The PDK used here is IHP SG13G2 with a modified .lib file: the timing, capacitance and power values were changed, while the .lef, .gds and wire RC files are unchanged. All results below are for the modified .lib, and differ from what the original PDK gives.

$ cat src/rtl/lif_neuron_scheduler.sv
// LIF neuron scheduler: one shared membrane-update datapath swept over
// NUM_NEURONS virtual neurons per timestep. Input arrives over a req/valid
// handshake from the synapse accumulator; spikes leave over valid/ready.
module lif_neuron_scheduler #(
    parameter int NUM_NEURONS = 16,
    parameter int IDX_W       = 4,
    parameter int DATA_W      = 8,
    parameter int LEAK_SHIFT  = 3,
    parameter int THRESH_RST  = 32
) (
    input  logic              clk,
    input  logic              reset,
    input  logic              step_start,
    input  logic              clear_state,
    input  logic              cfg_thresh_we,
    input  logic [DATA_W-1:0] cfg_thresh,
    output logic              syn_req,
    output logic [IDX_W-1:0]  syn_idx,
    input  logic              syn_valid,
    input  logic [DATA_W-1:0] syn_data,
    output logic              spk_valid,
    output logic [IDX_W-1:0]  spk_idx,
    input  logic              spk_ready,
    output logic              busy,
    output logic              step_done
);

    typedef enum logic [1:0] {IDLE, FETCH, EMIT, DONE} state_t;

    state_t                 state_reg;
    logic [DATA_W-1:0]      mem_reg [NUM_NEURONS];
    logic [NUM_NEURONS-1:0] spk_flag_reg;
    logic [DATA_W-1:0]      thresh_reg;
    logic [IDX_W-1:0]       idx_reg;

    logic [DATA_W-1:0]      leak_term;
    logic [DATA_W:0]        sum_wide;
    logic [DATA_W-1:0]      sum_sat;
    logic                   fire;
    logic                   last_idx;
    logic [IDX_W-1:0]       idx_inc;

    // Membrane update for the current neuron: a neuron that fired last sweep
    // restarts from its fresh input (no carried leak term).
    always_comb begin
        leak_term = spk_flag_reg[idx_reg] ? '0 : (mem_reg[idx_reg] >> LEAK_SHIFT);
        sum_wide  = {1'b0, syn_data} + {1'b0, leak_term};
        sum_sat   = sum_wide[DATA_W] ? {DATA_W{1'b1}} : sum_wide[DATA_W-1:0];
        fire      = (sum_sat >= thresh_reg);
        last_idx  = (idx_reg == IDX_W'(NUM_NEURONS - 1));
        idx_inc   = idx_reg + IDX_W'(1);
    end

    // Sweep FSM with neuron storage and registered handshake outputs.
    always_ff @(posedge clk or posedge reset) begin
        if (reset) begin
            state_reg    <= IDLE;
            for (int i = 0; i < NUM_NEURONS; i++) begin
                mem_reg[i] <= '0;
            end
            spk_flag_reg <= '0;
            thresh_reg   <= DATA_W'(THRESH_RST);
            idx_reg      <= '0;
            syn_req      <= 1'b0;
            syn_idx      <= '0;
            spk_valid    <= 1'b0;
            spk_idx      <= '0;
            busy         <= 1'b0;
            step_done    <= 1'b0;
        end else begin
            case (state_reg)
                IDLE: begin
                    step_done <= 1'b0;
                    if (clear_state) begin
                        for (int i = 0; i < NUM_NEURONS; i++) begin
                            mem_reg[i] <= '0;
                        end
                        spk_flag_reg <= '0;
                    end else if (cfg_thresh_we) begin
                        thresh_reg <= cfg_thresh;
                    end else if (step_start) begin
                        idx_reg   <= '0;
                        syn_idx   <= '0;
                        syn_req   <= 1'b1;
                        busy      <= 1'b1;
                        state_reg <= FETCH;
                    end
                end
                FETCH: begin
                    if (syn_valid) begin
                        mem_reg[idx_reg]      <= sum_sat;
                        spk_flag_reg[idx_reg] <= fire;
                        if (fire) begin
                            syn_req   <= 1'b0;
                            spk_valid <= 1'b1;
                            spk_idx   <= idx_reg;
                            state_reg <= EMIT;
                        end else if (last_idx) begin
                            syn_req   <= 1'b0;
                            step_done <= 1'b1;
                            state_reg <= DONE;
                        end else begin
                            idx_reg <= idx_inc;
                            syn_idx <= idx_inc;
                        end
                    end
                end
                EMIT: begin
                    if (spk_ready) begin
                        spk_valid <= 1'b0;
                        if (last_idx) begin
                            step_done <= 1'b1;
                            state_reg <= DONE;
                        end else begin
                            idx_reg   <= idx_inc;
                            syn_idx   <= idx_inc;
                            syn_req   <= 1'b1;
                            state_reg <= FETCH;
                        end
                    end
                end
                DONE: begin
                    step_done <= 1'b0;
                    busy      <= 1'b0;
                    state_reg <= IDLE;
                end
                default: begin
                    state_reg <= IDLE;
                end
            endcase
        end
    end

endmodule
$ cat config.mk
export PLATFORM = ihp-sg13g2
export DESIGN_NAME = lif_neuron_scheduler
export DESIGN_NICKNAME = d
export VERILOG_FILES = /design/src/rtl/lif_neuron_scheduler.sv
export SDC_FILE = /design/constraint.sdc
export NUM_CORES = 1
export LEC_CHECK = 0
export BUFFER_PORTS_ARGS = -buffer_cell sg13g2_buf_2
export CAP_MARGIN = 20
export CORE_MARGIN = 30
export CORE_UTILIZATION = 55
export CTS_CLUSTER_DIAMETER = 150
export DETAILED_ROUTE_END_ITERATION = 6
export GPL_ROUTABILITY_DRIVEN = 0
export LIB_FILES = /design/modified/sg13g2_stdcell_typ_1p20V_25C.lib
export PLACE_DENSITY = 0.86
export SYNTH_ARGS = -nofsm -noshare
export SYNTH_HDL_FRONTEND = slang
export SYNTH_SLANG_ARGS = --single-unit
$ cat constraint.sdc
create_clock -name clk -period 2.85 [get_ports clk]
set_clock_uncertainty 0.15 [all_clocks]
set_input_delay 0 -clock clk [delete_from_list [all_inputs] [get_ports clk]]
set_output_delay 0 -clock clk [all_outputs]
set_load 0.005 [all_outputs]
$ cat ihp-sg13g2_excerpts/config.mk
# Some lines of ihp-sg13g2/config.mk
# A value set with ?= is a default, which the design's own settings replace.
export DONT_USE_CELLS += \
sg13g2_lgcp_1 \
sg13g2_sighold \
sg13g2_slgcp_1 \
sg13g2_dfrbp_2
export IO_PLACER_V ?= Metal2
export IO_PLACER_H ?= Metal3
export CORE_MARGIN ?= 17.5
export PLACE_DENSITY ?= 0.65
export MIN_ROUTING_LAYER    ?= Metal2
export MAX_ROUTING_LAYER    ?= Metal5
$ cat ihp-sg13g2_excerpts/tech.lef
# Some lines of ihp-sg13g2/lef/sg13g2_tech.lef
LAYER Metal2
  TYPE ROUTING ;
  DIRECTION VERTICAL ;
  PITCH 0.48 ;
  WIDTH 0.20 ;
END Metal2
LAYER Metal3
  TYPE ROUTING ;
  DIRECTION HORIZONTAL ;
  PITCH 0.42 ;
  WIDTH 0.20 ;
END Metal3
LAYER Metal4
  TYPE ROUTING ;
  DIRECTION VERTICAL ;
  PITCH 0.48 ;
  WIDTH 0.20 ;
END Metal4
LAYER Metal5
  TYPE ROUTING ;
  DIRECTION HORIZONTAL ;
  PITCH 0.42 ;
  WIDTH 0.20 ;
END Metal5
# Some lines of ihp-sg13g2/lef/sg13g2_stdcell.lef
SITE CoreSite
  CLASS CORE ;
  SIZE 0.48 BY 3.78 ;
END CoreSite
$ cat ihp-sg13g2_excerpts/setRC.tcl
# Some lines of ihp-sg13g2/setRC.tcl
# Resistance in kohm and capacitance in pF, per um of wire. Final timing uses extracted values instead.
set_layer_rc -layer Metal2 -resistance 2.53519E-03 -capacitance 1.69121E-04
set_layer_rc -layer Metal3 -resistance 1.54329E-03 -capacitance 1.82832E-04
set_layer_rc -layer Metal4 -resistance 6.31424E-04 -capacitance 1.66454E-04
set_layer_rc -layer Metal5 -resistance 6.84051E-04 -capacitance 8.57431E-05
set_wire_rc -signal -resistance 2.07259E-03 -capacitance 1.73072E-04
set_wire_rc -clock -resistance 2.48603E-03 -capacitance 1.44812E-04
$ cat ihp-sg13g2_excerpts/modified/cells.lib
/* modified .lib: these are not the original PDK's values */
/* An excerpt, not the whole library; the values are the modified ones that the flow read. Cells:
   for some kinds of gate, the type with the most total area after synthesis of run 1. It also
   covers part of the worst setup path after layout of run 1. Delay tables are given for some arcs
   of that path, cut to the rows and columns near its slews and loads. Where several tables fit an
   arc's edges, the slowest sets its delay; tables that set no delay on this path are left out. The
   other tables are samples, cut to their first index points. Everything else is left out. */
/* /design/modified/sg13g2_stdcell_typ_1p20V_25C.lib (modified) */
library (sg13g2_stdcell_typ_1p20V_25C) {
  delay_model : table_lookup;
  capacitive_load_unit (1,pf);
  leakage_power_unit : "1pW";
  time_unit : "1ns";
  voltage_unit : "1V";
  nom_voltage : 1.2;
  power_lut_template (POWER_7x7ds1) {
    variable_1 : input_transition_time;
    variable_2 : total_output_net_capacitance;
  }
  lu_table_template (TIMING_DELAY_7x7ds1) {
    variable_1 : input_net_transition;
    variable_2 : total_output_net_capacitance;
  }
  power_lut_template (passive_POWER_7x1ds1) {
    variable_1 : input_transition_time;
  }
  cell (sg13g2_a22oi_1) {
    area : 10.8486;
    cell_leakage_power : 276.341;
    pin (Y) {
      direction : "output";
      function : "!((A1*A2)+(B1*B2))";
      timing () {
        related_pin : "A1";
        timing_sense : negative_unate;
        timing_type : combinational;
        when : "(A2 * B1)";
        cell_rise (TIMING_DELAY_7x7ds1) {
          index_1 ("0.0186, 0.0966, 0.174, 0.3294");
          index_2 ("0.001, 0.0234, 0.039");
          values ( \
            "0.0540753, 0.18555, 0.275741", \
            "0.082028, 0.218856, 0.30942", \
            "0.0986505, 0.246579, 0.337953", \
            "0.11957, 0.295256, 0.392474" \
          );
        }
      }
    }
    pin (A1) {
      direction : "input";
      capacitance : 0.00316568;
    }
    pin (A2) {
      direction : "input";
      capacitance : 0.0031576;
    }
    pin (B1) {
      direction : "input";
      capacitance : 0.00309863;
    }
    pin (B2) {
      direction : "input";
      capacitance : 0.0030757;
    }
  }
  cell (sg13g2_and2_1) {
    area : 9.072;
    cell_leakage_power : 159.628;
    pin (X) {
      direction : "output";
      function : "(A*B)";
    }
    pin (A) {
      direction : "input";
      capacitance : 0.0031782;
    }
    pin (B) {
      direction : "input";
      capacitance : 0.00317015;
    }
  }
  cell (sg13g2_and2_2) {
    area : 10.8864;
    pin (X) {
      direction : "output";
      function : "(A*B)";
      timing () {
        related_pin : "B";
        timing_sense : positive_unate;
        timing_type : combinational;
        cell_rise (TIMING_DELAY_7x7ds1) {
          index_1 ("0.0186, 0.0966");
          index_2 ("0.001, 0.0468");
          values ( \
            "0.0889732, 0.169145", \
            "0.123586, 0.204484" \
          );
        }
      }
    }
    pin (A) {
      direction : "input";
      capacitance : 0.0031733;
    }
    pin (B) {
      direction : "input";
      capacitance : 0.00319153;
    }
  }
  cell (sg13g2_buf_1) {
    area : 7.2576;
    cell_leakage_power : 159.96;
    pin (X) {
      direction : "output";
      function : "A";
    }
    pin (A) {
      direction : "input";
      capacitance : 0.00271607;
    }
  }
  cell (sg13g2_buf_4) {
    area : 14.5152;
    pin (X) {
      direction : "output";
      function : "A";
      timing () {
        related_pin : "A";
        timing_sense : positive_unate;
        timing_type : combinational;
        cell_rise (TIMING_DELAY_7x7ds1) {
          index_1 ("0.0966, 0.174, 0.3294");
          index_2 ("0.001, 0.0936, 0.156");
          values ( \
            "0.079919, 0.134441, 0.165534", \
            "0.100869, 0.157147, 0.18812", \
            "0.132071, 0.192159, 0.222349" \
          );
        }
      }
    }
    pin (A) {
      direction : "input";
      capacitance : 0.00444258;
    }
  }
  cell (sg13g2_dfrbpq_1) {
    area : 48.9888;
    cell_leakage_power : 704.512;
    pin (Q) {
      direction : "output";
      function : "IQ";
      timing () {
        related_pin : "CLK";
        timing_sense : non_unate;
        timing_type : rising_edge;
        cell_rise (TIMING_DELAY_7x7ds1) {
          index_1 ("0.0186, 0.0966");
          index_2 ("0.001, 0.0234");
          values ( \
            "0.165691, 0.234849", \
            "0.205516, 0.275284" \
          );
        }
      }
    }
    pin (CLK) {
      direction : "input";
      capacitance : 0.00332362;
      internal_power () {
        rise_power (passive_POWER_7x1ds1) {
          index_1 ("0.0186, 0.0966, 0.174");
          values ( \
            "0.0109363, 0.0105539, 0.01058" \
          );
        }
      }
    }
    pin (D) {
      direction : "input";
      capacitance : 0.00170354;
    }
    pin (RESET_B) {
      direction : "input";
      capacitance : 0.00610399;
    }
    ff (IQ,IQN) {
      clear : "RESET_B'";
      clocked_on : "CLK";
      next_state : "D";
    }
  }
  cell (sg13g2_inv_1) {
    area : 5.4432;
    cell_leakage_power : 81.9042;
    pin (Y) {
      direction : "output";
      function : "!(A)";
      timing () {
        related_pin : "A";
        timing_sense : negative_unate;
        timing_type : combinational;
        cell_rise (TIMING_DELAY_7x7ds1) {
          index_1 ("0.0186, 0.0966, 0.174");
          index_2 ("0.001, 0.0234, 0.039");
          values ( \
            "0.0199478, 0.08235, 0.124293", \
            "0.0386384, 0.123558, 0.167172", \
            "0.0479755, 0.156199, 0.2049" \
          );
        }
      }
    }
    pin (A) {
      direction : "input";
      capacitance : 0.00361299;
    }
  }
  cell (sg13g2_mux2_1) {
    area : 18.144;
    pin (X) {
      direction : "output";
      function : "(!S*A0)+(S*A1)";
      timing () {
        related_pin : "S";
        timing_sense : negative_unate;
        timing_type : combinational;
        when : "(A0 * !A1)";
        cell_fall (TIMING_DELAY_7x7ds1) {
          index_1 ("0.0186, 0.0966, 0.174, 0.3294");
          index_2 ("0.001, 0.0234");
          values ( \
            "0.12336, 0.182169", \
            "0.153073, 0.211817", \
            "0.172007, 0.230646", \
            "0.199166, 0.257889" \
          );
        }
      }
    }
    pin (A0) {
      direction : "input";
      capacitance : 0.00308641;
    }
    pin (A1) {
      direction : "input";
      capacitance : 0.00320192;
    }
    pin (S) {
      direction : "input";
      capacitance : 0.00560584;
    }
  }
  cell (sg13g2_mux4_1) {
    area : 38.1024;
    cell_leakage_power : 1022.95;
    pin (X) {
      direction : "output";
      function : "(A0*(!S0*!S1))+(A1*(S0*!S1))+(A2*(!S0*S1))+(A3*(S0*S1))";
    }
    pin (A0) {
      direction : "input";
      capacitance : 0.00308846;
    }
    pin (A1) {
      direction : "input";
      capacitance : 0.00306331;
    }
    pin (A2) {
      direction : "input";
      capacitance : 0.00308697;
    }
    pin (A3) {
      direction : "input";
      capacitance : 0.00315552;
    }
    pin (S0) {
      direction : "input";
      capacitance : 0.00915615;
    }
    pin (S1) {
      direction : "input";
      capacitance : 0.00557004;
    }
  }
  cell (sg13g2_nand3_1) {
    area : 9.072;
    cell_leakage_power : 94.1596;
    pin (Y) {
      direction : "output";
      function : "!(A*B*C)";
      internal_power () {
        related_pin : "C";
        rise_power (POWER_7x7ds1) {
          index_1 ("0.0186, 0.0966");
          index_2 ("0.001, 0.0234");
          values ( \
            "0.00377196, 0.00379108", \
            "0.00343145, 0.00361995" \
          );
        }
      }
    }
    pin (A) {
      direction : "input";
      capacitance : 0.00394528;
    }
    pin (B) {
      direction : "input";
      capacitance : 0.004123;
    }
    pin (C) {
      direction : "input";
      capacitance : 0.00408146;
    }
  }
  cell (sg13g2_nand4_1) {
    area : 10.8864;
    pin (Y) {
      direction : "output";
      function : "!(A*B*C*D)";
      timing () {
        related_pin : "A";
        timing_sense : negative_unate;
        timing_type : combinational;
        cell_fall (TIMING_DELAY_7x7ds1) {
          index_1 ("0.0186, 0.0966");
          index_2 ("0.001, 0.0234");
          values ( \
            "0.0502851, 0.207865", \
            "0.0732897, 0.237161" \
          );
        }
      }
    }
    pin (A) {
      direction : "input";
      capacitance : 0.00393331;
    }
    pin (B) {
      direction : "input";
      capacitance : 0.00412417;
    }
    pin (C) {
      direction : "input";
      capacitance : 0.00414983;
    }
    pin (D) {
      direction : "input";
      capacitance : 0.0041091;
    }
  }
  cell (sg13g2_nor2_1) {
    area : 7.2576;
    cell_leakage_power : 101.167;
    pin (Y) {
      direction : "output";
      function : "!(A+B)";
    }
    pin (A) {
      direction : "input";
      capacitance : 0.00380085;
    }
    pin (B) {
      direction : "input";
      capacitance : 0.00364882;
    }
  }
  cell (sg13g2_nor3_2) {
    area : 16.3296;
    pin (Y) {
      direction : "output";
      function : "!(A+B+C)";
      timing () {
        related_pin : "C";
        timing_sense : negative_unate;
        timing_type : combinational;
        cell_fall (TIMING_DELAY_7x7ds1) {
          index_1 ("0.174, 0.3294");
          index_2 ("0.001, 0.0468, 0.078");
          values ( \
            "0.0478637, 0.137453, 0.176102", \
            "0.0595928, 0.183168, 0.232574" \
          );
        }
      }
    }
    pin (A) {
      direction : "input";
      capacitance : 0.00719961;
    }
    pin (B) {
      direction : "input";
      capacitance : 0.00718975;
    }
    pin (C) {
      direction : "input";
      capacitance : 0.00696481;
    }
  }
  cell (sg13g2_o21ai_1) {
    area : 9.072;
    cell_leakage_power : 169.698;
    pin (Y) {
      direction : "output";
      function : "!((A1+A2)*B1)";
      timing () {
        related_pin : "A2";
        timing_sense : negative_unate;
        timing_type : combinational;
        cell_rise (TIMING_DELAY_7x7ds1) {
          index_1 ("0.0186, 0.0966, 0.174");
          index_2 ("0.001, 0.0234");
          values ( \
            "0.0532203, 0.196891", \
            "0.0799866, 0.229313", \
            "0.0987732, 0.260983" \
          );
        }
      }
      internal_power () {
        related_pin : "B1";
        rise_power (POWER_7x7ds1) {
          index_1 ("0.0186, 0.0966");
          index_2 ("0.001, 0.0234");
          values ( \
            "0.00184697, 0.00240706", \
            "0.00167971, 0.00214965" \
          );
        }
      }
    }
    pin (A1) {
      direction : "input";
      capacitance : 0.00374242;
    }
    pin (A2) {
      direction : "input";
      capacitance : 0.00370807;
    }
    pin (B1) {
      direction : "input";
      capacitance : 0.00356269;
    }
  }
  cell (sg13g2_or2_1) {
    area : 9.072;
    cell_leakage_power : 134.427;
    pin (X) {
      direction : "output";
      function : "(A+B)";
    }
    pin (A) {
      direction : "input";
      capacitance : 0.00311063;
    }
    pin (B) {
      direction : "input";
      capacitance : 0.00289437;
    }
  }
  cell (sg13g2_or3_1) {
    area : 12.7008;
    pin (X) {
      direction : "output";
      function : "(A+B+C)";
      timing () {
        related_pin : "C";
        timing_sense : positive_unate;
        timing_type : combinational;
        cell_rise (TIMING_DELAY_7x7ds1) {
          index_1 ("0.0966, 0.174, 0.3294");
          index_2 ("0.001, 0.0234");
          values ( \
            "0.107471, 0.185215", \
            "0.133887, 0.213005", \
            "0.171078, 0.254259" \
          );
        }
      }
    }
    pin (A) {
      direction : "input";
      capacitance : 0.00326873;
    }
    pin (B) {
      direction : "input";
      capacitance : 0.00318481;
    }
    pin (C) {
      direction : "input";
      capacitance : 0.00302788;
    }
  }
  cell (sg13g2_xnor2_1) {
    area : 14.5152;
    cell_leakage_power : 338.895;
    pin (Y) {
      direction : "output";
      function : "!(A^B)";
    }
    pin (A) {
      direction : "input";
      capacitance : 0.00646506;
    }
    pin (B) {
      direction : "input";
      capacitance : 0.00585156;
    }
  }
  cell (sg13g2_xor2_1) {
    area : 14.5152;
    pin (X) {
      direction : "output";
      function : "(A^B)";
      timing () {
        related_pin : "A";
        timing_sense : positive_unate;
        timing_type : combinational;
        when : "!B";
        cell_fall (TIMING_DELAY_7x7ds1) {
          index_1 ("0.0186, 0.0966");
          index_2 ("0.001, 0.0234");
          values ( \
            "0.0666192, 0.113384", \
            "0.0886023, 0.136138" \
          );
        }
      }
    }
    pin (A) {
      direction : "input";
      capacitance : 0.00660706;
    }
    pin (B) {
      direction : "input";
      capacitance : 0.00590595;
    }
  }
}
The following results are with the modified .lib, not the original.
After elaboration in Yosys (flattened, before gate mapping)
Index checks and enable logic that the tools add are counted.

storage, ports and cells
  register bits = 170
  output and inout bits = 12
  logic and storage cells = 126

operators by class
  add/subtract/negate cells = 2
  order comparisons = 5
  equal/unequal tests = 14
  muxes and demuxes = 60
  bitwise operators = 2
  reductions and logical operators = 17

operator list
  operator                                       number
  2-to-1 mux 128 bit                             2
  one-hot mux 128 bit (2 select lines)           1
  bitwise mux 128 bit                            1
  2-to-1 mux 4 bit                               11
  binary-select mux 8 bit (select 4 bit)         1
  demux 8 bit (select 4 bit)                     1
  2-to-1 mux 16 bit                              2
  2-to-1 mux 8 bit                               4
  one-hot mux 16 bit (2 select lines)            1
  one-hot mux 4 bit (3 select lines)             2
  inequality test 2 bit (second input constant)  9
  2-to-1 mux 1 bit                               17
  bitwise mux 16 bit                             1
  2-to-1 mux 2 bit                               8
  AND reduction 3 bit                            4
  adder 8 x 5 -> 9 bit                           1
  >= comparator 8 bit                            1
  one-hot mux 2 bit (4 select lines)             1
  AND reduction 4 bit                            2
  AND reduction 8 bit                            1
  AND reduction 7 bit                            1
  one-hot mux 1 bit (3 select lines)             2
  AND reduction 6 bit                            1
  nonzero test 2 bit                             3
  other kinds (19)                               22

Logic depth before layout (Yosys ltp)
Gate-level depths: netlist of run 1.

  depth after elaboration = 11
  gate-level depth with buffers = 20

Worst setup path before layout of run 1
Ideal clock, no wire load.

  path type = flip-flop to flip-flop
  start point = reg idx_reg[1]
  end point = reg spk_idx[3]
  setup time = 0.128 ns
  data arrival time = 2.077 ns
  slack = 0.495 ns
  cell stages (with the launch flop) = 18
  path buffers = 4
  clock period less this slack = 2.355 ns
  cell sequence = dfrbpq_1 buf_8 buf_16 mux2_1 mux4_1 a221oi_1 nor3_1 nor2_2 a21oi_2 o21ai_1 or3_2 nand4_1 a22oi_1 or3_1 buf_4 and2_1 buf_4 mux2_1

on the way
  longest elaborated chain between the ends = 9

RTL lines
  item                                                  RTL line  text
  start, declared                                       34        logic [IDX_W-1:0] idx_reg;
  start signal, assigned                                103       idx_reg <= idx_inc;
  start signal, assigned                                115       idx_reg <= idx_inc;
  inverter 4 -> 5 bit (not written as such)             46        leak_term = spk_flag_reg[idx_reg] ? '0 : (mem_reg[idx_reg] >> LEAK_SHIFT);
  binary-select mux 8 bit (select 4 bit)                46
  2-to-1 mux 8 bit (not written as such) (2 in series)  46
  2-to-1 mux 5 bit *                                    46
  adder 8 x 5 -> 9 bit *                                47        sum_wide = {1'b0, syn_data} + {1'b0, leak_term};
  2-to-1 mux 8 bit *                                    48        sum_sat = sum_wide[DATA_W] ? {DATA_W{1'b1}} : sum_wide[DATA_W-1:0];
  >= comparator 8 bit *                                 49        fire = (sum_sat >= thresh_reg);
  AND reduction 3 bit (no line) *                       --
  end signal, assigned                                  96        spk_idx <= idx_reg;
  end, declared                                         22        output logic [IDX_W-1:0] spk_idx,

Every way passes the cells marked *; elsewhere a longest branch is shown, timed or not. The select of a mux whose other input is x is not followed.
A chain may end at the register's enable or synchronous reset.

Final worst setup path of run 1
  start point = reg idx_reg[1]
  end point = reg spk_idx[2]

The elaborated chain is that of the path after synthesis.

Use of the excerpt's cells after synthesis of run 1
instances and area
  cell type                      number  total area (um^2)
  dfrbpq_1                       118     5780.7
  o21ai_1                        97      880.0
  nand3_1                        95      861.8
  mux4_1                         22      838.3
  mux2_1                         39      707.6
  buf_1                          46      333.8
  and2_1                         24      217.7
  nor2_1                         26      188.7
  or2_1                          15      136.1
  a22oi_1                        11      119.3
  inv_1                          21      114.3
  nand4_1                        7       76.2
  buf_4                          5       72.6
  xnor2_1                        3       43.5
  xor2_1                         2       29.0
  or3_1                          2       25.4
  types not in the excerpt (21)  126     1324.5
  total                          659     11749.6

Worst setup path after layout of run 1, arc by arc
Loads are pin plus wire capacitance. Wire resistance can move a delay away from a plain table lookup.

start of the path
  path type = flip-flop to flip-flop
  clock arrival at the launching flip-flop = 0.2683 ns

arc by arc
  cell type  arc       edge in and out  input wire delay (ns)  input slew (ns)  output load (pF)  arc delay (ns)
  dfrbpq_1   CLK to Q  rise to rise     0.0000                 0.0188           0.0210            0.2273
  buf_4      A to X    rise to rise     0.0004                 0.0980           0.0823            0.1261
  mux2_1     S to X    rise to fall     0.0025                 0.0700           0.0094            0.1650
  mux4_1     A2 to X   fall to fall     0.0001                 0.0466           0.0241            0.2348
  a221oi_1   A2 to Y   fall to rise     0.0008                 0.0893           0.0166            0.2854
  nor3_2     C to Y    rise to fall     0.0002                 0.2637           0.0192            0.0978
  o21ai_1    A1 to Y   fall to rise     0.0003                 0.0705           0.0097            0.1342
  nand3_1    C to Y    rise to fall     0.0002                 0.1221           0.0078            0.1163
  xor2_1     A to X    fall to fall     0.0000                 0.0938           0.0175            0.1227
  buf_1      A to X    fall to fall     0.0002                 0.0916           0.0054            0.0671
  o21ai_1    A2 to Y   fall to rise     0.0001                 0.0202           0.0056            0.0830
  nand4_1    A to Y    rise to fall     0.0000                 0.0834           0.0092            0.1287
  a22oi_1    A1 to Y   fall to rise     0.0001                 0.1208           0.0071            0.1255
  or3_1      C to X    rise to rise     0.0001                 0.1054           0.0180            0.1692
  buf_1      A to X    rise to rise     0.0004                 0.0950           0.0050            0.0669
  and2_2     B to X    rise to rise     0.0000                 0.0230           0.0397            0.1577
  mux2_1     S to X    rise to fall     0.0015                 0.1019           0.0041            0.1625

at the end point
  data arrival time = 2.7455 ns
  data required time = 2.8394 ns
  slack = 0.0939 ns

The following results are with the modified .lib, not the original.
==> results.yml, run 1 <==
synth:
  synth_comb_area_leader: "simple AND/OR/NAND/NOR gates"
  synthesis.area_um2: 11750
  synthXorXnorAreaFrac_pct: 0.6177
  synth_area_leaders: "dfrbpq_1 49%, o21ai_1 7.5%, nand3_1 7.3%"
  synth.avg_cell_area_um2: 17.83
  synthDistinctLibCells: 37
  synth_compound_area_share_pct: 11.13
  syn_nets: 682
  yosysWarningCount: 1
  yosys.area_share.simple_pct: 19.83
  yosysSeqAreaShare_pct: 49.20
  yosys_register_bits: 118
  muxShareOfSynthArea_pct: 13.16
  synthCells: 659
  synth_area_leader_cell: "dfrbpq_1"
  ys.flop_type: "dfrbpq_1"
  synth_top_cell_area_share_pct: 49.20
final_layout:
  n_fill_cell: 826
  syn_to_final_growth_pct: 20.34
  antennaDiodeCount: 0
  nets: 825
  largest_reg_flops: 80
  fin_cells: 810
  drive_above_1_share_pct: 14.07
global_route:
  grt_pass1_vias: 5953
  grt_max_degree: 17
  grt_usage_pct: 8.370
  antenna_found_initial: 0
  grt_pass1_wl_um: 41440
  overflow: 0
worst_hold_path:
  whs_endpoint: "thresh_reg[6]"
  hold_path_class: "in -> reg"
  hold_depth: 3
  holdCritStartpoint: "cfg_thresh[6]"
worst_setup_path:
  cp_max_fo: 7
  crit_type: "reg -> reg"
  cp_slowest_stage_delay_ns: 0.29
  startpoint_type: "flop"
  critPathLaunch: "idx_reg[1]"
  reg2reg_to: "spk_idx[2]"
  ff2ff_path_depth: 16
  r2r_setup_slack_ns: 0.09
  end_kind: "flop"
  cp_cell_sequence: "buf_4 > mux2_1 > mux4_1 > a221oi_1 > nor3_2 > o21ai_1 > nand3_1 > xor2_1 > buf_1 > o21ai_1 > nand4_1 > a22oi_1 > or3_1 > buf_1 > and2_2 > mux2_1"
  cp_slowest_cell: "a221oi_1"
  cp.arrival_ns: 2.75
  cp.required_ns: 2.84
  rr_startpoint: "idx_reg[1]"
die:
  dieArea_um2: 42500
  well_tap_count: 0
  die_x_um: 206.2
  die_height_um: 206.2
  design.core.area_um2: 20960
  rows: 38
  io_pins: 35
  start_util_pct: 56.06
timing:
  slew_viol_final: 0
  drv_fanout: 1
  hold_ws_ns: 0.008880
  post-route-period-util_pct: 96.71
  layout_min_cycle_time_ns: 2.756
  relSlewSlack_pct: 84.34
  max_slew.worst_pin.slew_ns: 0.3928
  setup_violations: 0
  timing.fmax_ghz: 0.3628
  hold_viol: 0
route:
  num_vias: 6201
  drc: 0
  ant_nets: 0
  via_per_inst: 7.656
  firstDrtPassIters: 4
  wirelength_um: 27430
  wire_per_inst_um: 33.86
  drt_iter0_drc: 598
clock_tree:
  cts_tree: "built"
  htreeDepth: 5
  clk_latency_ns: 0.28
  clk_pin_slew_ns: 0.02
  cts_sinks: 118
  cts_root_buffer: "buf_8"
  clk_path_buf_depth: 3
  numCtsBuffers: 49
place:
  port-buffer-count: 34
  place_inst: 718
  place_hpwl_um: 18090
outcome:
  status: "complete, but fails checks"
  violations: "max-fanout violations"
power:
  p_leak_nw: 749.5
  ir_drop_uv: 11670
  p_per_area_nw_per_um2: 669.5
run:
  maxCapViolCount: 0
-- routing by layer --
| layer | share of wire, % | vias up | GRT usage [%] | routed length, µm |
|---|---|---|---|---|
| Metal1 | - | 2755 | - | - |
| Metal3 | 40 | 477 | 12.14 | 11060 |
| Metal2 | 49 | 2959 | 21.25 | 13430 |
| Metal5 | 0.12 | - | 0 | 32 |
| Metal4 | 11 | 10 | 1.213 | 2910 |
-- cells in the mapped netlist (11+ instances only) --
library cell / n
a22oi_1: 11
and2_1: 24
buf_1: 46
dfrbpq_1: 118
inv_1: 21
mux2_1: 39
mux4_1: 22
nand2_1: 42
nand2b_1: 16
nand3_1: 95
nor2_1: 26
o21ai_1: 97
or2_1: 15
-- layout make-up --
class / count / area (µm²) / share of cell area (%)
Timing Repair Buffer: 153 / 1404 / 9.932
Clock inverter: 10 / 54.43 / 0.3850
Sequential cell: 118 / 5782 / 40.90
Multi-Input combinational cell: 458 / 5273 / 37.29
Inverter: 22 / 121.6 / 0.8597
Clock buffer: 49 / 1504 / 10.64
-- report_power, final --
group	switching (mW)	total [mW]	internal [mW]
Sequential	0.203	2.95	2.74
Combinational	1.40	3.04	1.63
Clock	0.783	3.49	2.70
-- stage by stage --
step | instance area (µm²) | utilization (%) | TNS, ns | setup slack (ns) | total power [mW]
2_1_floorplan | 11750 | - | 0 | 0.1109 | 5.253
4_1_cts | 13990 | 66.73 | 0 | 0.005704 | 9.273
6_report | 14140 | 67.46 | 0 | 0.09389 | 9.467
3_5_place_dp | 12130 | 57.89 | 0 | 0.03478 | 5.696
5_1_grt | 14140 | 67.46 | -0.004981 | -0.004981 | 9.720
3_3_place_gp | 12130 | 57.89 | 0 | 0.1938 | 5.610
-- worst max-delay path, delay by kind of cell, from the launching register on --
kind                      cells  cell delay (ns)
xor gates and xnor gates      1             0.12
and+or+nand+nor               5             0.68
muxes                         3             0.55
buffers and inverters         3             0.27
AOI/OAI and AO/OA             4             0.63
DFF                           1             0.23
-- worst max path at each step --
stage,end,slack (ns),cells after the start
detailed placement,step_done,0.03,16
global route,step_done,-0.005,16
CTS,spk_flag_reg[15],0.006,16
finish,spk_idx[2],0.09,16
floorplan,busy,0.11,1
global placement,spk_flag_reg[15],0.19,15
-- cells by family (layout without fill, tap and decap cells) --
family,after synthesis,after routing
flip-flops,118,118
AO/OA/AOI/OAI,134,134
multiplexers,61,61
buffers and inverters,83,234
AND/OR/NAND/NOR,258,258
XOR/XNOR,5,5
-- layout by cell type, fill, tap and decap left out, types with 25 or more instances in the layout --
cell / instances
buf_1: 86
buf_2: 43
buf_8: 34
dfrbpq_1: 117
inv_1: 31
mux2_1: 38
nand2_1: 42
nand3_1: 95
nor2_1: 25
o21ai_1: 97
-- what timing repair did --
item | CTS | global route
hold buffers | 18 | 0
setup buffers | 0 | 15
endpoints found under the hold margin | 32 | 0
setup endpoints to repair | 0 | 26
gates resized for setup | 0 | 11
Note: power is estimated with default switching activity, not from simulation.
==> run 2: changes to the inputs <==
Settings changed: CORE_UTILIZATION 55 to 45, PLACE_DENSITY 0.86 to 0.74.
The following results are with the modified .lib, not the original.
==> run 2 against run 1 <==
  * The run still ends with max-fanout violations unresolved
  * Fmax increased by 1.8%
  * Total power decreased by 1.6%
  * Largest power group unchanged
  * Sequential share of layout area increased by 0.17 points
  * Utilization decreased by 12 points
  * Clock power about the same
  * Highest routed layer unchanged
  * Critical endpoint is now state_reg[1]
  * Critical path type unchanged
  * Cell count decreased by 0.74%
==> results.yml, run 2 (synthesis gave the netlist of run 1 again) <==
outcome:
  status: "complete, but fails checks"
  violations: "max-fanout violations"
worst_setup_path:
  end_kind: "flop"
  cp_cell_sequence: "buf_2 > mux4_1 > mux4_1 > nor2_1 > o21ai_1 > or3_1 > nand3_1 > xor2_1 > a22oi_1 > nand4_1 > a21o_1 > a21oi_2 > a22oi_1 > dlygate4sd3_1 > inv_1"
  cp_slowest_stage_delay_ns: 0.30
  startpoint_type: "flop"
  cp_max_fo: 8
  crit_type: "reg -> reg"
  critical_path_buf_inv_count: 3
  cp_slowest_cell: "dlygate4sd3_1"
  cp_top_family: "compound AO/OA/AOI/OAI gates"
  cp.arrival_ns: 2.71
  cp.required_ns: 2.85
timing:
  max_slew.worst_pin.slew_ns: 0.4351
  post-route-period-util_pct: 94.96
  timing.fmax_ghz: 0.3695
  drv_fanout: 1
  layout_min_cycle_time_ns: 2.706
  rsz0062_at_grt: "false"
  slew_viol_final: 0
  fin_tns_setup_ns: 0
  relSlewSlack_pct: 82.65
  setup_violations: 0
  hold_viol: 0
final_layout:
  multiInputGateArea_um2: 5258
  largest_reg_flops: 80
  nets: 819
  layout_commonest_cell: "dfrbpq_1"
  regArea_um2: 5784
  syn_to_final_growth_pct: 19.87
  antennaDiodeCount: 0
  layout_common_cells: "116 x dfrbpq_1, 97 x o21ai_1, 95 x nand3_1"
  drive_above_1_share_pct: 13.81
  n_fill_cell: 1297
route:
  drt_iter0_drc: 314
  metal3_length_um: 10950
  num_vias: 5747
  metal4WireLength_um: 1473
  drc: 0
  firstDrtPassIters: 4
  wirelength_um: 24700
  wl_metal2_um: 12240
  ant_nets: 0
  wire_per_inst_um: 30.72
  via_per_inst: 7.148
die:
  die_height_um: 221.6
  design.core.area_um2: 25600
  well_tap_count: 0
  dieArea_um2: 49100
  die_x_um: 221.6
  start_util_pct: 45.89
  io_pins: 35
  rows: 42
run:
  maxCapViolCount: 0
clock_tree:
  clk_latency_ns: 0.27
  clk_pin_slew_ns: 0.02
  numCtsBuffers: 49
  clk_path_buf_depth: 3
  cts_root_buffer: "buf_8"
  cts_sinks: 118
  htreeDepth: 5
  cts_tree: "built"
global_route:
  antenna_found_initial: 0
  overflow: 0
  grt_max_degree: 17
  grt_usage_pct: 6.658
  grt_pass1_wl_um: 38610
  grt_pass1_vias: 5751
place:
  place_hpwl_um: 18370
  port-buffer-count: 34
power:
  p_leak_nw: 1088
  p_per_area_nw_per_um2: 661.1
  power_mw: 9.312
  ir_drop_uv: 11970
worst_hold_path:
  hold_path_class: "in -> reg"
run 2: per-stage QoR:
step           setup slack (ns)  hold slack [ns]  instances  instance area (µm²)  util (%)
5_1_grt                 0.01921         0.005889        804                14090     55.01
3_5_place_dp            0.07456         -0.01891        717                12110     47.31
3_3_place_gp             0.1602         -0.02226        717                12110     47.31
6_report                 0.1436          0.01867        804                14090     55.01
2_1_floorplan            0.1109         -0.06907        659                11750         -
4_1_cts                 0.03479          0.01438        796                14000     54.68
run 2: what timing repair did:
item	CTS	global route
endpoints found under the setup margin	0	27
hold buffers	20	0
setup buffers	0	8
gates resized for setup	0	8
hold endpoints to repair	25	0
run 2: cell type report:
type | count | share of cell area, %
sequential | 118 | 41.07
timing repair buffer | 147 | 9.674
clock inverter | 10 | 0.3864
clock buffer | 49 | 10.68
multi-input combinational | 458 | 37.33
inverter | 22 | 0.8631
run 2: layer usage:
| metal | part of all wire (%) | vias up | GRT usage (%) |
|---|---|---|---|
| Metal1 | - | 2745 | - |
| Metal4 | 6.0 | 6 | 0.1250 |
| Metal3 | 44 | 268 | 10.73 |
| Metal5 | 0.13 | - | 0 |
| Metal2 | 50 | 2728 | 16.37 |
run 2: final timing paths:
check	cells after the start	to	slack, ns	startpoint
min in group asynchronous	3	mem_reg[61]	0.17	reset
min reg2reg	2	mem_reg[59]	0.15	mem_reg[59]
max in group asynchronous	7	mem_reg[87]	1.64	reset
max	15	state_reg[1]	0.14	idx_reg[1]
max reg2reg	15	state_reg[1]	0.14	idx_reg[1]
min	3	thresh_reg[0]	0.02	cfg_thresh[0]
run 2: worst reg2reg max path, delay by kind of cell (launching register included):
family | cells | stage delay, ns
compound gates | 5 | 0.61
mux | 2 | 0.51
simple gates | 4 | 0.51
buf+inv | 3 | 0.48
flops | 1 | 0.24
xor+xnor | 1 | 0.11
run 2: power by group:
group | total (mW) | internal (mW) | switching, mW
Combinational | 2.91 | 1.60 | 1.31
Clock | 3.46 | 2.70 | 0.756
Sequential | 2.94 | 2.74 | 0.200
Total | 9.31 | 7.04 | 2.27
==> run 3: changes to the inputs <==
Settings changed: CTS_BUF_LIST set to sg13g2_buf_8.
The following results are with the modified .lib, not the original.
==> run 3 against run 2 <==
  * Fmax rose by 0.40%
  * Critical endpoint is now spk_flag_reg[15]
  * Utilization fell by 1.8 points
  * Flip-flop and latch count did not move
  * Via count fell by 0.26%
  * Design area fell by 3.2%
  * Sequential share of layout area rose by 1.4 points
  * Wire length fell by 1.5%
  * Worst hold slack improved by 0.0014 ns
  * Largest cell class unchanged
  * Clock power fell by 21%
  * Critical path type unchanged
  * Critical path depth rose by 1
  * Largest power group is now registers
  * The run still ends with max-fanout violations unresolved
  * Worst setup slack improved by 0.011 ns
==> results.yml, run 3 (synthesis gave the netlist of run 1 again) <==
die:
  die_x_um: 221.6
  well_tap_count: 0
  rows: 42
  start_util_pct: 45.89
  dieArea_um2: 49100
  design.core.area_um2: 25600
  io_pins: 35
  die_height_um: 221.6
global_route:
  grt_pass1_wl_um: 38310
  grt_busiest_layer: "Metal2"
  grt_usage_pct: 6.605
  metal2_usage_pct: 16.24
  grt_max_degree: 17
  grt_util_metal4_pct: 0.06249
  grt_use_metal3_pct: 10.69
  grt_pass1_vias: 5714
  antenna_found_initial: 0
  overflow: 0
final_layout:
  drive_above_1_share_pct: 13.84
  syn_to_final_growth_pct: 16.03
  finalInstanceArea_um2: 13630
  layout_common_cells: "116 x dfrbpq_1, 97 x o21ai_1, 95 x nand3_1"
  largest_reg_flops: 80
  layout_commonest_cell: "dfrbpq_1"
  post-route-util_pct: 53.25
  n_fill_cell: 1342
  antennaDiodeCount: 0
  nets: 810
timing:
  setup_violations: 0
  timing.fmax_ghz: 0.3710
  post-route-period-util_pct: 94.58
  layout_min_cycle_time_ns: 2.696
  rsz0062_at_grt: "false"
  relSlewSlack_pct: 83.56
  drv_fanout: 1
  hold_viol: 0
  fin_tns_setup_ns: 0
  slew_viol_final: 0
  max_slew.worst_pin.slew_ns: 0.4123
clock_tree:
  cts_tree: "built"
  htreeDepth: 5
  clk_latency_ns: 0.21
  clk_path_buf_depth: 3
  numCtsBuffers: 49
  clk_pin_slew_ns: 0.02
  cts_sinks: 118
  cts_root_buffer: "buf_8"
run:
  maxCapViolCount: 0
place:
  port-buffer-count: 34
  place_hpwl_um: 18370
  place_area_um2: 12110
worst_setup_path:
  cp_slowest_cell: "dfrbpq_1"
  end_kind: "flop"
  cp.arrival_ns: 2.63
  startpoint_type: "flop"
  cp.required_ns: 2.79
  cp_cell_sequence: "buf_2 > mux4_1 > mux4_1 > nor2_1 > o21ai_1 > nor2_2 > a21oi_2 > o21ai_1 > or3_2 > nand4_1 > a22oi_1 > or3_1 > buf_1 > buf_1 > a22oi_1 > inv_1"
  crit_type: "reg -> reg"
  cp_slowest_stage_delay_ns: 0.24
  cp_max_fo: 8
power:
  ir_drop_uv: 9820
  power_mw: 8.517
  p_per_area_nw_per_um2: 624.7
  p_leak_nw: 1104
outcome:
  violations: "max-fanout violations"
  status: "complete, but fails checks"
route:
  via_per_inst: 7.210
  num_vias: 5732
  wirelength_um: 24320
  wire_per_inst_um: 30.59
  drc: 0
  drt_iter0_drc: 324
  firstDrtPassIters: 4
  ant_nets: 0
worst_hold_path:
  hold_path_class: "in -> reg"
run 3: cell types whose count changed in the layout (fill, tap and decap cells not counted), sizes merged:
cell,change
buf,-5
dlygate4sd3,-4
run 3: timing repair:
| item | CTS | global route |
|---|---|---|
| hold buffers | 16 | 0 |
| endpoints found under the setup margin | 0 | 26 |
| resized for setup | 0 | 8 |
| hold endpoints to repair | 18 | 0 |
| setup buffers | 0 | 3 |
run 3: layout make-up:
type / count / area [µm²] / share of cell area [%]
Sequential cell: 118 / 5784 / 42.43
Inverter: 22 / 121.6 / 0.8917
Clock inverter: 10 / 54.43 / 0.3993
Timing Repair Buffer: 138 / 1259 / 9.236
Clock buffer: 49 / 1156 / 8.477
Multi-Input combinational cell: 458 / 5258 / 38.57
run 3: per-layer routing:
layer | share of wire (%) | routed length (µm)
Metal2 | 49 | 11950
Metal3 | 45 | 10990
Metal4 | 5.5 | 1332
Metal5 | 0.15 | 37
run 3: path summary, 6_finish.rpt:
path	startpoint	end	slack, ns	depth (start not counted)
max	idx_reg[1]	spk_flag_reg[15]	0.15	16
min	clear_state	mem_reg[15]	0.02	5
max reg2reg	idx_reg[1]	spk_flag_reg[15]	0.15	16
min reg2reg	mem_reg[99]	mem_reg[99]	0.15	2
max in group asynchronous	reset	mem_reg[87]	1.57	7
min in group asynchronous	reset	mem_reg[61]	0.23	3
run 3: per-stage QoR:
stage          hold WS [ns]  worst slack [ns]  std cells
6_report            0.02011            0.1544        795
2_1_floorplan      -0.06907            0.1109        659
3_5_place_dp       -0.01891           0.07456        717
3_3_place_gp       -0.02226            0.1602        717
5_1_grt             0.03392          0.004557        795
4_1_cts            0.009505           0.05492        792
run 3: critical path: cells and delay by family (launching register included):
family	cells	cell delay [ns]
buffers and inverters	4	0.45
flip-flops	1	0.24
AND/OR/NAND/NOR	5	0.66
AO/OA/AOI/OAI	5	0.58
multiplexers	2	0.48
run 3: report_power, final:
| group | internal (mW) | switching, mW |
|---|---|---|
| Clock | 2.05 | 0.680 |
| Sequential | 2.74 | 0.200 |
| Combinational | 1.55 | 1.29 |
| Total | 6.35 | 2.17 |
